File: src/rtl/multicycle_control_fsm.sv
// Multi-cycle RV32I control unit: FETCH/DECODE/EXECUTE/MEM/WRITEBACK sequencing
// over a single req/ack memory port, with sticky trap flags and an instret counter.
module multicycle_control_fsm #(
  parameter int unsigned ALU_W       = 4,
  parameter int unsigned MEM_TIMEOUT = 64,
  parameter int unsigned CNT_W       = 32
) (
  input  logic              clk,
  input  logic              reset,
  input  logic [31:0]       mem_rdata,
  input  logic              mem_ack,
  input  logic              BrEq,
  input  logic              BrLt,
  output logic              mem_req,
  output logic              mem_we,
  output logic [1:0]        mem_size,
  output logic              mem_unsigned,
  output logic [31:0]       Inst,
  output logic              IRWrite,
  output logic              PCWrite,
  output logic              PCSel,
  output logic [2:0]        ImmSel,
  output logic              ASel,
  output logic              BSel,
  output logic [ALU_W-1:0]  ALUSel,
  output logic              BrUn,
  output logic              RegWriteEnable,
  output logic [1:0]        WBSel,
  output logic              illegal_inst,
  output logic              bus_error,
  output logic [CNT_W-1:0]  instret
);

  typedef enum logic [2:0] {
    S_FETCH, S_DECODE, S_EXECUTE, S_MEM, S_WRITEBACK, S_TRAP
  } state_e;

  localparam logic [6:0] OP_R      = 7'b0110011;
  localparam logic [6:0] OP_IMATH  = 7'b0010011;
  localparam logic [6:0] OP_LOAD   = 7'b0000011;
  localparam logic [6:0] OP_STORE  = 7'b0100011;
  localparam logic [6:0] OP_BRANCH = 7'b1100011;
  localparam logic [6:0] OP_JAL    = 7'b1101111;
  localparam logic [6:0] OP_JALR   = 7'b1100111;
  localparam logic [6:0] OP_LUI    = 7'b0110111;
  localparam logic [6:0] OP_AUIPC  = 7'b0010111;

  localparam logic [ALU_W-1:0] ALU_ADD   = ALU_W'(0);
  localparam logic [ALU_W-1:0] ALU_SUB   = ALU_W'(1);
  localparam logic [ALU_W-1:0] ALU_XOR   = ALU_W'(2);
  localparam logic [ALU_W-1:0] ALU_OR    = ALU_W'(3);
  localparam logic [ALU_W-1:0] ALU_AND   = ALU_W'(4);
  localparam logic [ALU_W-1:0] ALU_SLL   = ALU_W'(5);
  localparam logic [ALU_W-1:0] ALU_SRL   = ALU_W'(6);
  localparam logic [ALU_W-1:0] ALU_SRA   = ALU_W'(7);
  localparam logic [ALU_W-1:0] ALU_SLT   = ALU_W'(8);
  localparam logic [ALU_W-1:0] ALU_SLTU  = ALU_W'(9);
  localparam logic [ALU_W-1:0] ALU_PASSB = ALU_W'(10);

  // Counter only needs to hold 0..MEM_TIMEOUT-1; reaching the last value without ack traps.
  localparam int unsigned    TW       = (MEM_TIMEOUT > 1) ? $clog2(MEM_TIMEOUT) : 1;
  localparam logic [TW-1:0]  TMO_LAST = (MEM_TIMEOUT > 0) ? TW'(MEM_TIMEOUT - 1) : '0;

  state_e             state_q, state_d;
  logic [31:0]        ir_q, ir_d;
  logic [CNT_W-1:0]   instret_q, instret_d;
  logic               illegal_q, illegal_d;
  logic               buserr_q, buserr_d;
  logic [TW-1:0]      tmo_q, tmo_d;

  logic [6:0]         opcode, funct7;
  logic [2:0]         funct3;
  logic               is_r, is_imath, is_load, is_store, is_branch;
  logic               is_jal, is_jalr, is_lui, is_auipc, known, r_bad, br_bad;
  logic               taken, tmo_hit;
  logic [2:0]         imm_sel;
  logic [ALU_W-1:0]   alu_op;

  assign opcode    = ir_q[6:0];
  assign funct3    = ir_q[14:12];
  assign funct7    = ir_q[31:25];
  assign is_r      = (opcode == OP_R);
  assign is_imath  = (opcode == OP_IMATH);
  assign is_load   = (opcode == OP_LOAD);
  assign is_store  = (opcode == OP_STORE);
  assign is_branch = (opcode == OP_BRANCH);
  assign is_jal    = (opcode == OP_JAL);
  assign is_jalr   = (opcode == OP_JALR);
  assign is_lui    = (opcode == OP_LUI);
  assign is_auipc  = (opcode == OP_AUIPC);
  assign known     = is_r | is_imath | is_load | is_store | is_branch |
                     is_jal | is_jalr | is_lui | is_auipc;
  assign r_bad     = is_r && !((funct7 == 7'h00) ||
                     ((funct7 == 7'h20) && ((funct3 == 3'd0) || (funct3 == 3'd5))));
  assign br_bad    = is_branch && (funct3[2:1] == 2'b01);
  assign tmo_hit   = (MEM_TIMEOUT != 0) && (tmo_q == TMO_LAST);

  always_comb begin
    alu_op = ALU_ADD;
    if (is_r || is_imath) begin
      case (funct3)
        3'd0:    alu_op = (is_r && ir_q[30]) ? ALU_SUB : ALU_ADD;
        3'd1:    alu_op = ALU_SLL;
        3'd2:    alu_op = ALU_SLT;
        3'd3:    alu_op = ALU_SLTU;
        3'd4:    alu_op = ALU_XOR;
        3'd5:    alu_op = ir_q[30] ? ALU_SRA : ALU_SRL;
        3'd6:    alu_op = ALU_OR;
        default: alu_op = ALU_AND;
      endcase
    end else if (is_lui) begin
      alu_op = ALU_PASSB;
    end

    imm_sel = 3'd0;
    if (is_imath || is_load || is_jalr) imm_sel = 3'd1;
    else if (is_store)                  imm_sel = 3'd2;
    else if (is_branch)                 imm_sel = 3'd3;
    else if (is_jal)                    imm_sel = 3'd4;
    else if (is_lui || is_auipc)        imm_sel = 3'd5;

    case (funct3)
      3'd0:    taken = BrEq;
      3'd1:    taken = !BrEq;
      3'd4,
      3'd6:    taken = BrLt;
      default: taken = !BrLt;
    endcase
  end

  always_comb begin
    state_d        = state_q;
    ir_d           = ir_q;
    instret_d      = instret_q;
    illegal_d      = illegal_q;
    buserr_d       = buserr_q;
    mem_req        = 1'b0;
    mem_we         = 1'b0;
    mem_size       = 2'd0;
    mem_unsigned   = 1'b0;
    IRWrite        = 1'b0;
    PCWrite        = 1'b0;
    PCSel          = 1'b0;
    ImmSel         = 3'd0;
    ASel           = 1'b0;
    BSel           = 1'b0;
    ALUSel         = '0;
    BrUn           = 1'b0;
    RegWriteEnable = 1'b0;
    WBSel          = 2'd0;

    if (state_q inside {S_EXECUTE, S_MEM, S_WRITEBACK}) begin
      ImmSel = imm_sel;
      ASel   = is_auipc | is_jal | is_branch;
      BSel   = !is_r;
      ALUSel = alu_op;
    end

    case (state_q)
      S_FETCH: begin
        mem_req = 1'b1;
        if (mem_ack) begin
          IRWrite = 1'b1;
          ir_d    = mem_rdata;
          state_d = S_DECODE;
        end else if (tmo_hit) begin
          state_d  = S_TRAP;
          buserr_d = 1'b1;
        end
      end
      S_DECODE: begin
        ImmSel = imm_sel;
        if (!known || r_bad) begin
          state_d   = S_TRAP;
          illegal_d = 1'b1;
        end else begin
          state_d = S_EXECUTE;
        end
      end
      S_EXECUTE: begin
        if (is_branch) begin
          BrUn = funct3[2] & funct3[1];
          if (br_bad) begin
            state_d   = S_TRAP;
            illegal_d = 1'b1;
          end else begin
            PCWrite   = 1'b1;
            PCSel     = taken;
            instret_d = instret_q + CNT_W'(1);
            state_d   = S_FETCH;
          end
        end else if (is_load || is_store) begin
          state_d = S_MEM;
        end else begin
          state_d = S_WRITEBACK;
        end
      end
      S_MEM: begin
        mem_req      = 1'b1;
        mem_we       = is_store;
        mem_size     = funct3[1:0];
        mem_unsigned = is_load & funct3[2];
        if (mem_ack) begin
          if (is_store) begin
            PCWrite   = 1'b1;
            instret_d = instret_q + CNT_W'(1);
            state_d   = S_FETCH;
          end else begin
            state_d = S_WRITEBACK;
          end
        end else if (tmo_hit) begin
          state_d  = S_TRAP;
          buserr_d = 1'b1;
        end
      end
      S_WRITEBACK: begin
        RegWriteEnable = 1'b1;
        WBSel          = is_load ? 2'd0 : ((is_jal || is_jalr) ? 2'd2 : 2'd1);
        PCWrite        = 1'b1;
        PCSel          = is_jal | is_jalr;
        instret_d      = instret_q + CNT_W'(1);
        state_d        = S_FETCH;
      end
      S_TRAP:  state_d = S_TRAP;
      default: state_d = S_FETCH;
    endcase

    // Counter restarts on every state entry and only runs while waiting on the bus.
    if (state_d != state_q)                         tmo_d = '0;
    else if (state_q inside {S_FETCH, S_MEM})       tmo_d = tmo_q + 1'b1;
    else                                            tmo_d = '0;

    Inst         = ir_q;
    instret      = instret_q;
    illegal_inst = illegal_q;
    bus_error    = buserr_q;

    if (reset) begin
      mem_req        = 1'b0;
      mem_we         = 1'b0;
      mem_size       = 2'd0;
      mem_unsigned   = 1'b0;
      IRWrite        = 1'b0;
      PCWrite        = 1'b0;
      PCSel          = 1'b0;
      ImmSel         = 3'd0;
      ASel           = 1'b0;
      BSel           = 1'b0;
      ALUSel         = '0;
      BrUn           = 1'b0;
      RegWriteEnable = 1'b0;
      WBSel          = 2'd0;
      illegal_inst   = 1'b0;
      bus_error      = 1'b0;
      Inst           = '0;
      instret        = '0;
    end
  end

  always_ff @(posedge clk) begin
    if (reset) begin
      state_q   <= S_FETCH;
      ir_q      <= '0;
      instret_q <= '0;
      illegal_q <= 1'b0;
      buserr_q  <= 1'b0;
      tmo_q     <= '0;
    end else begin
      state_q   <= state_d;
      ir_q      <= ir_d;
      instret_q <= instret_d;
      illegal_q <= illegal_d;
      buserr_q  <= buserr_d;
      tmo_q     <= tmo_d;
    end
  end

endmodule
File: config.mk
export PLATFORM = ihp-sg13g2
export DESIGN_NAME = multicycle_control_fsm
export DESIGN_NICKNAME = d
export VERILOG_FILES = /design/src/rtl/multicycle_control_fsm.sv
export SDC_FILE = /design/constraint.sdc
export NUM_CORES = 1
export LEC_CHECK = 0
export ABC_AREA = 1
export BUFFER_PORTS_ARGS = -buffer_cell sg13g2_buf_2
export CAP_MARGIN = 20
export CORE_MARGIN = 30
export CORE_UTILIZATION = 25
export DETAILED_ROUTE_END_ITERATION = 12
export MAX_ROUTING_LAYER = Metal4
export PLACE_DENSITY = 0.43
export SETUP_SLACK_MARGIN = 0.02
export SYNTH_ARGS = -nofsm -noshare
export SYNTH_HDL_FRONTEND = slang
export SYNTH_SLANG_ARGS = --single-unit
File: constraint.sdc
create_clock -name clk -period 1.9 [get_ports clk]
set_input_delay 0.285 -clock clk [delete_from_list [all_inputs] [get_ports clk]]
set_output_delay 0.285 -clock clk [all_outputs]
set_load 0.05 [all_outputs]
==> impl_metrics.toml, run 1 <==
[run_status]
status = "complete, but fails checks"
violations = "fanout limit"

[floorplan]
core_area_um2 = 29500
top_level_ports = 124
die-area_um2 = 54600
tapcell.inserted = 0
die_h_um = 234
initial_core_util_pct = 25.6
rows = 45
die_w_um = 234

[sta]
rsz0062_at_grt = "true"
drv_fanout = 1
period_minus_slack_ps = 1810
worst_pin_slew_ps = 312
final_max_slew_viol_count = 0
fin_ws_ps = 90.8
clock_skew_ps = 2.92
hold_violations = 0
finalSetupViolCount = 0
timing.fmax_mhz = 553
post-route-period-util_pct = 95.2
slew_headroom_pct = 87.5

[synth]
yosys_warnings = 1
syn_avg_cell_area_um2 = 13.0
yosys-top-cells-area = "dfrbpq_1, nor2_1, inv_1, nand2_1, nor3_1"
ys.flop_type = "dfrbpq_1"
postSynthCellCount = 578
synth-seq-area-share_pct = 48.8
netlist_area_um2 = 7530
ys_types = 28
synth.largest_area_cell = "dfrbpq_1"
synth_common_cells = "inv_1, nor2_1, dfrbpq_1"
yosysMostFrequentCell = "inv_1"
synth_top_area_share_pct = 48.8
ys_seq_elements = 75

[setup_path]
cp.arrival_ps = 1520
crit_required_ps = 1620
cp_top_family = "simple AND/OR/NAND/NOR gates"
cp_num_buf_inv = 2
critical_path_class = "reg2out"
worstPathCellList = "inv_1 > nand2_1 > nor2_1 > nand4_1 > o21ai_1 > buf_2"
worstSetupEndpointType = "output port"
critPathLaunchType = "flip-flop"
cp_slowest_cell = "nor2_1"
rrSetupSlack_ps = 150
cp_slowest_stage_delay_ps = 260
cp_max_fo = 5

[global_route]
metal2_usage_pct = 11.4
grtUsageTotal_pct = 6.76
grt_antenna_before_repair = 0
grt_pass1_wl_um = 29300
grt-busiest-layer = "Metal2"
grt_pass1_vias = 4261
grt_max_degree = 17
metal3_usage_pct = 8.42
use_metal4_pct = 0
gr-total-overflow = 0

[placed_design]
hpwl_um = 16700
gp_congestion = 0.704
port_buffers = 123
pre_cts_slack_ps = 39.9

[clock_network]
clk_pin_slew_ps = 30
cts_inserted_buffers = 17
cts_root_buf = "buf_8"
clk_latency_ps = 300
holdBufCountCts = 0
cts_tree = "done"
clockBufferDepth = 2
htreeDepth = 4
cts_num_sinks = 75

[layout]
multi_input_area_um2 = 3020
fillers = 1983
nets = 850
area_growth_pct = 35.9
drive_above_1_share_pct = 22.1
n_antenna_cell = 0
ff_latch_area_um2 = 3680
utilization_pct = 34.7

[power_and_ir_drop]
p_leak_uw = 1.24
ir_drop_uv = 6410
totalPowerFinal_uw = 4650
pwr_density_cell_nw_per_um2 = 454

[detailed_routing]
via_per_inst = 4.96
remaining_drc_errors = 0
vias = 4044
drt_first_pass_iters = 4
detail_route.wl_per_cell_um = 24.2
wirelength_um = 19800
ant_nets = 0
first_iter_violations = 101

[worst_hold_path]
hp-class = "in2reg"

[flow_run]
drv_cap = 0
==> worst min-delay path: stages <==
cell     delay (ps)
buf_2            60
inv_1            30
a22oi_1          50
==> stage by stage <==
stage | std cells | TNS (ps) | area (um^2) | hold slack [ps]
2_1_floorplan | 652 | 0 | 8070 | 246
3_5_place_dp | 789 | 0 | 9290 | 269
5_1_grt | 816 | -33.5 | 10200 | 133
3_3_place_gp | 789 | 0 | 9290 | 256
4_1_cts | 811 | 0 | 10100 | 136
6_report | 816 | 0 | 10200 | 158
==> logic make-up (layout without fill, tap and decap cells) <==
| kind of cell | after synthesis | in the layout | synth area share (%) |
|---|---|---|---|
| AND/OR/NAND/NOR | 286 | 286 | 31.0 |
| buffers and inverters | 156 | 320 | 11.9 |
| flip-flops | 75 | 75 | 48.8 |
| AO/OA/AOI/OAI | 58 | 58 | 7.93 |
| XOR/XNOR | 2 | 2 | 0.385 |
| other | 1 | 75 | 0.0964 |
==> metal layers <==
layer | share of wire [%] | routed length, um
Metal5 | 0 | 0
Metal2 | 51 | 10100
Metal4 | 1.7 | 332
Metal3 | 47 | 9360
==> cell type report <==
class / count / share of cell area [%]
multi-input combinational: 346 / 29.5
timing repair buffer: 160 / 14.1
clock inverter: 5 / 0.266
inverter: 138 / 7.52
tie: 75 / 5.32
sequential: 75 / 36.0
clock buffer: 17 / 7.32
==> sequential cells by signal, indices dropped and copies added (netlist names) <==
register	flops
instret_q	32
ir_q	32
tmo_q	6
state_q	3
buserr_q	1
illegal_q	1
==> placed cells by master (no fill, tap or decap), drive strengths merged <==
cell / Yosys / layout
xnor2: 2 / 2
nor2: 116 / 116
nand2: 78 / 78
and3: 1 / 1
nand3b: 1 / 1
nand3: 13 / 13
tiehi: 1 / 75
nor3: 44 / 44
a21o: 1 / 1
a221oi: 1 / 1
o21ai: 11 / 11
and2: 2 / 2
nor2b: 14 / 14
a22oi: 32 / 32
inv: 138 / 143
a21oi: 13 / 13
nand4: 8 / 8
nor4: 7 / 7
dfrbpq: 75 / 75
buf: 18 / 177
nand2b: 2 / 2
==> power breakdown <==
group	internal, uW	switching (uW)	total [uW]
sequential	2290	38.6	2330
combinational	146	349	495
clock	1270	555	1820
total	3700	943	4650
==> worst paths after layout <==
kind,start,endpoint,cells past startpoint
max,state_q[2],PCSel,6
max reg2reg,ir_q[3],instret_q[30],14
min,mem_rdata[10],ir_q[10],3
min reg2reg,tmo_q[0],tmo_q[0],1
==> timing repair <==
action	CTS	global route
resized for setup	2	21
setup endpoints to repair	2	17
setup buffers	0	5
pin swaps	0	5
(Power assumes the default switching activity.)
==> run 2, diff against run 1 <==
CORE_UTILIZATION = 54   (was 25)
PLACE_DENSITY = 0.81   (was 0.43)
==> run 2 against run 1 <==
Against the previous run: core utilization is 37 points higher; the flow still finishes with violations (fanout limit); fmax is 0.72% lower; critical endpoint is now instret_q[30]; sequential share of layout area is 1.4 points higher; design area is 3.7% lower; count of clock-buffer cells in the layout stayed put; largest cell class unchanged.
==> impl_metrics.toml, run 2 (synthesized netlist as in run 1, its figures left out) <==
[run_status]
status = "complete, but fails checks"
violations = "fanout limit"

[detailed_routing]
wirelength_metal2_um = 9450
vias = 4307
detail_route.wl_per_cell_um = 22.4
via_per_inst = 5.25
drt_first_pass_iters = 4
metal4_length_um = 907
first_iter_violations = 249
ant_nets = 0
remaining_drc_errors = 0
wirelength_um = 18400
dr_wl_metal3_um = 8030

[layout]
final_common_cell = "inv_1"
fillers = 694
nets = 855
n_antenna_cell = 0
utilization_pct = 71.5
drive_above_1_share_pct = 21.2
reg.largest.list = "instret_q (32), ir_q (32), tmo_q (6)"
layout_common_cells = "inv_1, buf_2, nor2_1"
area_growth_pct = 30.8
fin_area_um2 = 9850

[sta]
timing.fmax_mhz = 549
rsz0062_at_grt = "true"
fin_ws_ps = 77.7
period_minus_slack_ps = 1820
slew_headroom_pct = 88.3
worst_pin_slew_ps = 293
final_max_slew_viol_count = 0
post-route-period-util_pct = 95.9
drv_fanout = 1
finalSetupViolCount = 0
clock_skew_ps = 5.88
hold_violations = 0

[setup_path]
crit_end = "instret_q[30]"
crit_required_ps = 2120
rrSetupSlack_ps = 80
critPathLaunchType = "flip-flop"
cp_max_fo = 4
critical_path_class = "reg2reg"
r2r_cells = 13
worstSetupEndpointType = "flip-flop"
r2r_end = "instret_q[30]"
cp.arrival_ps = 2040
r2r-start = "ir_q[2]"
cp-startpoint = "ir_q[2]"

[floorplan]
tapcell.inserted = 0
top_level_ports = 124
die_w_um = 178
die_h_um = 178
core_area_um2 = 13800
die-area_um2 = 31700
rows = 31
initial_core_util_pct = 54.7

[clock_network]
clk_pin_slew_ps = 30
clk_latency_ps = 330
cts_inserted_buffers = 17
cts_root_buf = "buf_4"
cts_num_sinks = 75
clockBufferDepth = 2
htreeDepth = 4
cts_tree = "done"
holdBufCountCts = 0

[global_route]
grt_antenna_before_repair = 0
grtUsageTotal_pct = 10.8
grt_pass1_vias = 4241
grt_pass1_wl_um = 27700
grt_max_degree = 17
gr-total-overflow = 0

[worst_hold_path]
hp-class = "in2reg"
hold_path_depth = 3

[power_and_ir_drop]
p_leak_uw = 0.295
pwr_density_cell_nw_per_um2 = 394
ir_drop_uv = 13200

[placed_design]
place_area_um2 = 9270
pre_cts_slack_ps = 82.3
gp_congestion = 0.719
port_buffers = 123
hpwl_um = 15200

[flow_run]
drv_cap = 0
## run 2: cell types whose count changed in the layout (fill, tap and decap cells not counted), sizes merged
cell / delta
buf: +5
## run 2: timing repair
| action | 4_1_cts | 5_1_grt |
|---|---|---|
| setup buffers | 0 | 13 |
| resized for setup | 0 | 19 |
| setup endpoints to repair | 0 | 16 |
## run 2: routing by layer
metal	share of wire [%]	global-route usage, %	vias to the layer above
Metal1	-	-	2262
Metal2	51	19.5	1888
Metal3	44	12.3	157
Metal4	4.9	0.0850	0
Metal5	0	-	-
## run 2: worst min path at each step
stage	startpoint	end	slack, ps
after floorplan	tmo_q[0]	tmo_q[0]	250
after global placement	tmo_q[0]	tmo_q[0]	260
after detailed placement	instret_q[15]	instret_q[15]	280
after CTS	mem_rdata[31]	ir_q[31]	110
after global routing	mem_rdata[11]	ir_q[11]	100
final	mem_rdata[9]	ir_q[9]	120
## run 2: per-stage QoR
| step | std cells | hold slack [ps] | setup TNS (ps) | power (uW) |
|---|---|---|---|---|
| after global routing | 821 | 98.9 | -227 | 4020 |
| after detailed placement | 786 | 277 | 0 | 2810 |
| after floorplan | 652 | 246 | 0 | 2650 |
| after CTS | 808 | 105 | 0 | 3880 |
| after global placement | 786 | 257 | 0 | 2800 |
| final | 821 | 124 | 0 | 3880 |
## run 2: report_power, final
| group | switching, uW | internal [uW] |
|---|---|---|
| logic | 348 | 144 |
| registers | 40.9 | 2290 |
| clock network | 419 | 642 |
| total | 808 | 3070 |
## run 2: final cells by class
type                       instances  area (um^2)  area share, %
inverter                         138          771           7.83
clock inverter                     5         27.2          0.276
multi-input combinational        346         3000           30.4
clock buffer                      17          392           3.98
sequential                        75         3680           37.4
tie                               75          544           5.52
timing repair buffer             165         1440           14.6
## run 2: critical path, stage by stage, from the launching register on
cell and delay (ps):
dfrbpq_2 200, inv_4 30, nand2_2 60, nor2_2 120
nand3_1 160, a21oi_2 120, nand3_1 170, nor3_2 190
nand4_1 190, nor3_2 160, nand3_1 140, nand2_1 70
nand2_2 50, nor2b_2 40
==> run 3, diff against run 2 <==
CTS_BUF_LIST = sg13g2_buf_16   (was unset)
==> run 3 against run 2 <==
Against the previous run: the run still ends with fanout limit unresolved; clock power grew 72%; fmax grew 1.2%; combinational power is 0.8% lower; register-to-register slack better by 20 ps; first-iteration DRC count down 5.2%; total power is 20% higher; global-route usage grew 0.14 points; clock skew is 7.0 ps higher; worst setup slack improved by 21 ps; critical endpoint is now instret_q[28]; largest power group unchanged.
==> impl_metrics.toml, run 3 (synthesized netlist as in run 1, its figures left out) <==
[run_status]
status = "complete, but fails checks"
violations = "fanout limit"

[setup_path]
r2r-start = "ir_q[2]"
critPathLaunchType = "flip-flop"
rrSetupSlack_ps = 100
r2r_cells = 12
cp.arrival_ps = 1900
crit_required_ps = 2000
cp_max_fo = 4
cp-startpoint = "ir_q[2]"
crit_end = "instret_q[28]"
worstSetupEndpointType = "flip-flop"
critical_path_class = "reg2reg"
r2r_end = "instret_q[28]"

[placed_design]
gp_congestion = 0.719
port_buffers = 123
hpwl_um = 15200
place_area_um2 = 9270

[layout]
n_antenna_cell = 0
drive_above_1_share_pct = 21.3
layout_common_cells = "inv_1, buf_2, nor2_1"
fin_area_um2 = 10200
final_common_cell = "inv_1"
reg.largest.list = "instret_q (32), ir_q (32), tmo_q (6)"
nets = 855
area_growth_pct = 35.7

[detailed_routing]
drt_first_pass_iters = 4
wirelength_um = 18600
vias = 4240
remaining_drc_errors = 0
ant_nets = 0
detail_route.wl_per_cell_um = 22.6
wirelength_metal2_um = 9700
first_iter_violations = 236
via_per_inst = 5.16
metal4_length_um = 784
dr_wl_metal3_um = 8090

[floorplan]
tapcell.inserted = 0
top_level_ports = 124
die_w_um = 178
initial_core_util_pct = 54.7
die_h_um = 178
die-area_um2 = 31700
rows = 31
core_area_um2 = 13800

[power_and_ir_drop]
p_leak_uw = 0.286
combPwrFrac_pct = 10.5
sw_frac_of_total_pct = 19.8
p_seq_share_pct = 50.2
ir_drop_uv = 23800
clockPowerShare_pct = 39.3
p_int_uw = 3730
power.switching_uw = 918
pwr_density_cell_nw_per_um2 = 455

[sta]
slew_headroom_pct = 87.7
drv_fanout = 1
timing.fmax_mhz = 555
final_max_slew_viol_count = 0
clock_skew_ps = 12.9
tns_ps = 0
worst_pin_slew_ps = 309
hold_violations = 0
post-route-period-util_pct = 94.8
finalSetupViolCount = 0
period_minus_slack_ps = 1800

[flow_run]
drv_cap = 0

[clock_network]
clk_pin_slew_ps = 20
clk_latency_ps = 220
cts_num_sinks = 75
cts_tree = "done"
htreeDepth = 4
cts_root_buf = "buf_16"
cts_inserted_buffers = 17
clockBufferDepth = 2

[global_route]
grtUsageTotal_pct = 10.9
gr-total-overflow = 0
grt_pass1_vias = 4261
grt_pass1_wl_um = 28000
grt_antenna_before_repair = 0
grt_max_degree = 17

[worst_hold_path]
hp-class = "in2reg"
## run 3: power groups by stage
stage | registers (uW) | clock network, uW | logic, uW
floorplan | 2330 | 0 | 322
global placement | 2340 | 0 | 457
detailed placement | 2340 | 0 | 471
CTS | 2330 | 1850 | 476
global route | 2340 | 1910 | 533
finish | 2330 | 1820 | 488
## run 3: stage by stage
step / hold slack (ps) / total power (uW) / utilization [%] / setup slack (ps) / instances
2_1_floorplan: 246 / 2650 / - / 37.9 / 652
3_3_place_gp: 257 / 2800 / 67.2 / 221 / 786
3_5_place_dp: 277 / 2810 / 67.2 / 82.3 / 786
4_1_cts: 233 / 4650 / 73.0 / 58.0 / 808
5_1_grt: 242 / 4780 / 74.2 / -37.4 / 821
6_report: 246 / 4650 / 74.2 / 98.7 / 821
## run 3: worst min-delay path by stage
stage / startpoint / cells after the start / endpoint / slack (ps)
6_report: mem_rdata[4] / 3 / ir_q[4] / 250
5_1_grt: mem_rdata[4] / 3 / ir_q[4] / 240
4_1_cts: mem_rdata[31] / 3 / ir_q[31] / 230
3_5_place_dp: instret_q[15] / 2 / instret_q[15] / 280
3_3_place_gp: tmo_q[0] / 1 / tmo_q[0] / 260
2_1_floorplan: tmo_q[0] / 1 / tmo_q[0] / 250
## run 3: worst max-delay path: stages (launching register included)
cell	delay [ps]
dfrbpq_2	190
inv_4	30
nand2_2	50
nor2_2	110
nand3_1	160
a21oi_2	110
nand3_1	190
nor3_2	190
nand4_1	190
nor3_2	160
buf_2	110
nand2b_1	70
and3_1	110
## run 3: routing by layer
layer / vias up / GRT usage (%) / share of wire (%)
Metal4: 0 / 0.142 / 4.2
Metal2: 1855 / 20.1 / 52
Metal3: 124 / 12.2 / 44
Metal5: - / - / 0
Metal1: 2261 / - / -
## run 3: layout make-up
| cell class | instances | area (um^2) |
|---|---|---|
| Clock inverter | 5 | 27.2 |
| Timing Repair Buffer | 165 | 1420 |
| Sequential cell | 75 | 3680 |
| Inverter | 138 | 769 |
| Tie cell | 75 | 544 |
| Fill cell | 654 | 3560 |
| Clock buffer | 17 | 771 |
| Multi-Input combinational cell | 346 | 3000 |
## run 3: what timing repair did
action                                 4_1_cts  5_1_grt
hold buffers                                 0        0
setup endpoints to repair                    0       12
endpoints found under the hold margin        0        0
resized for setup                            0       18
setup buffers                                0       13
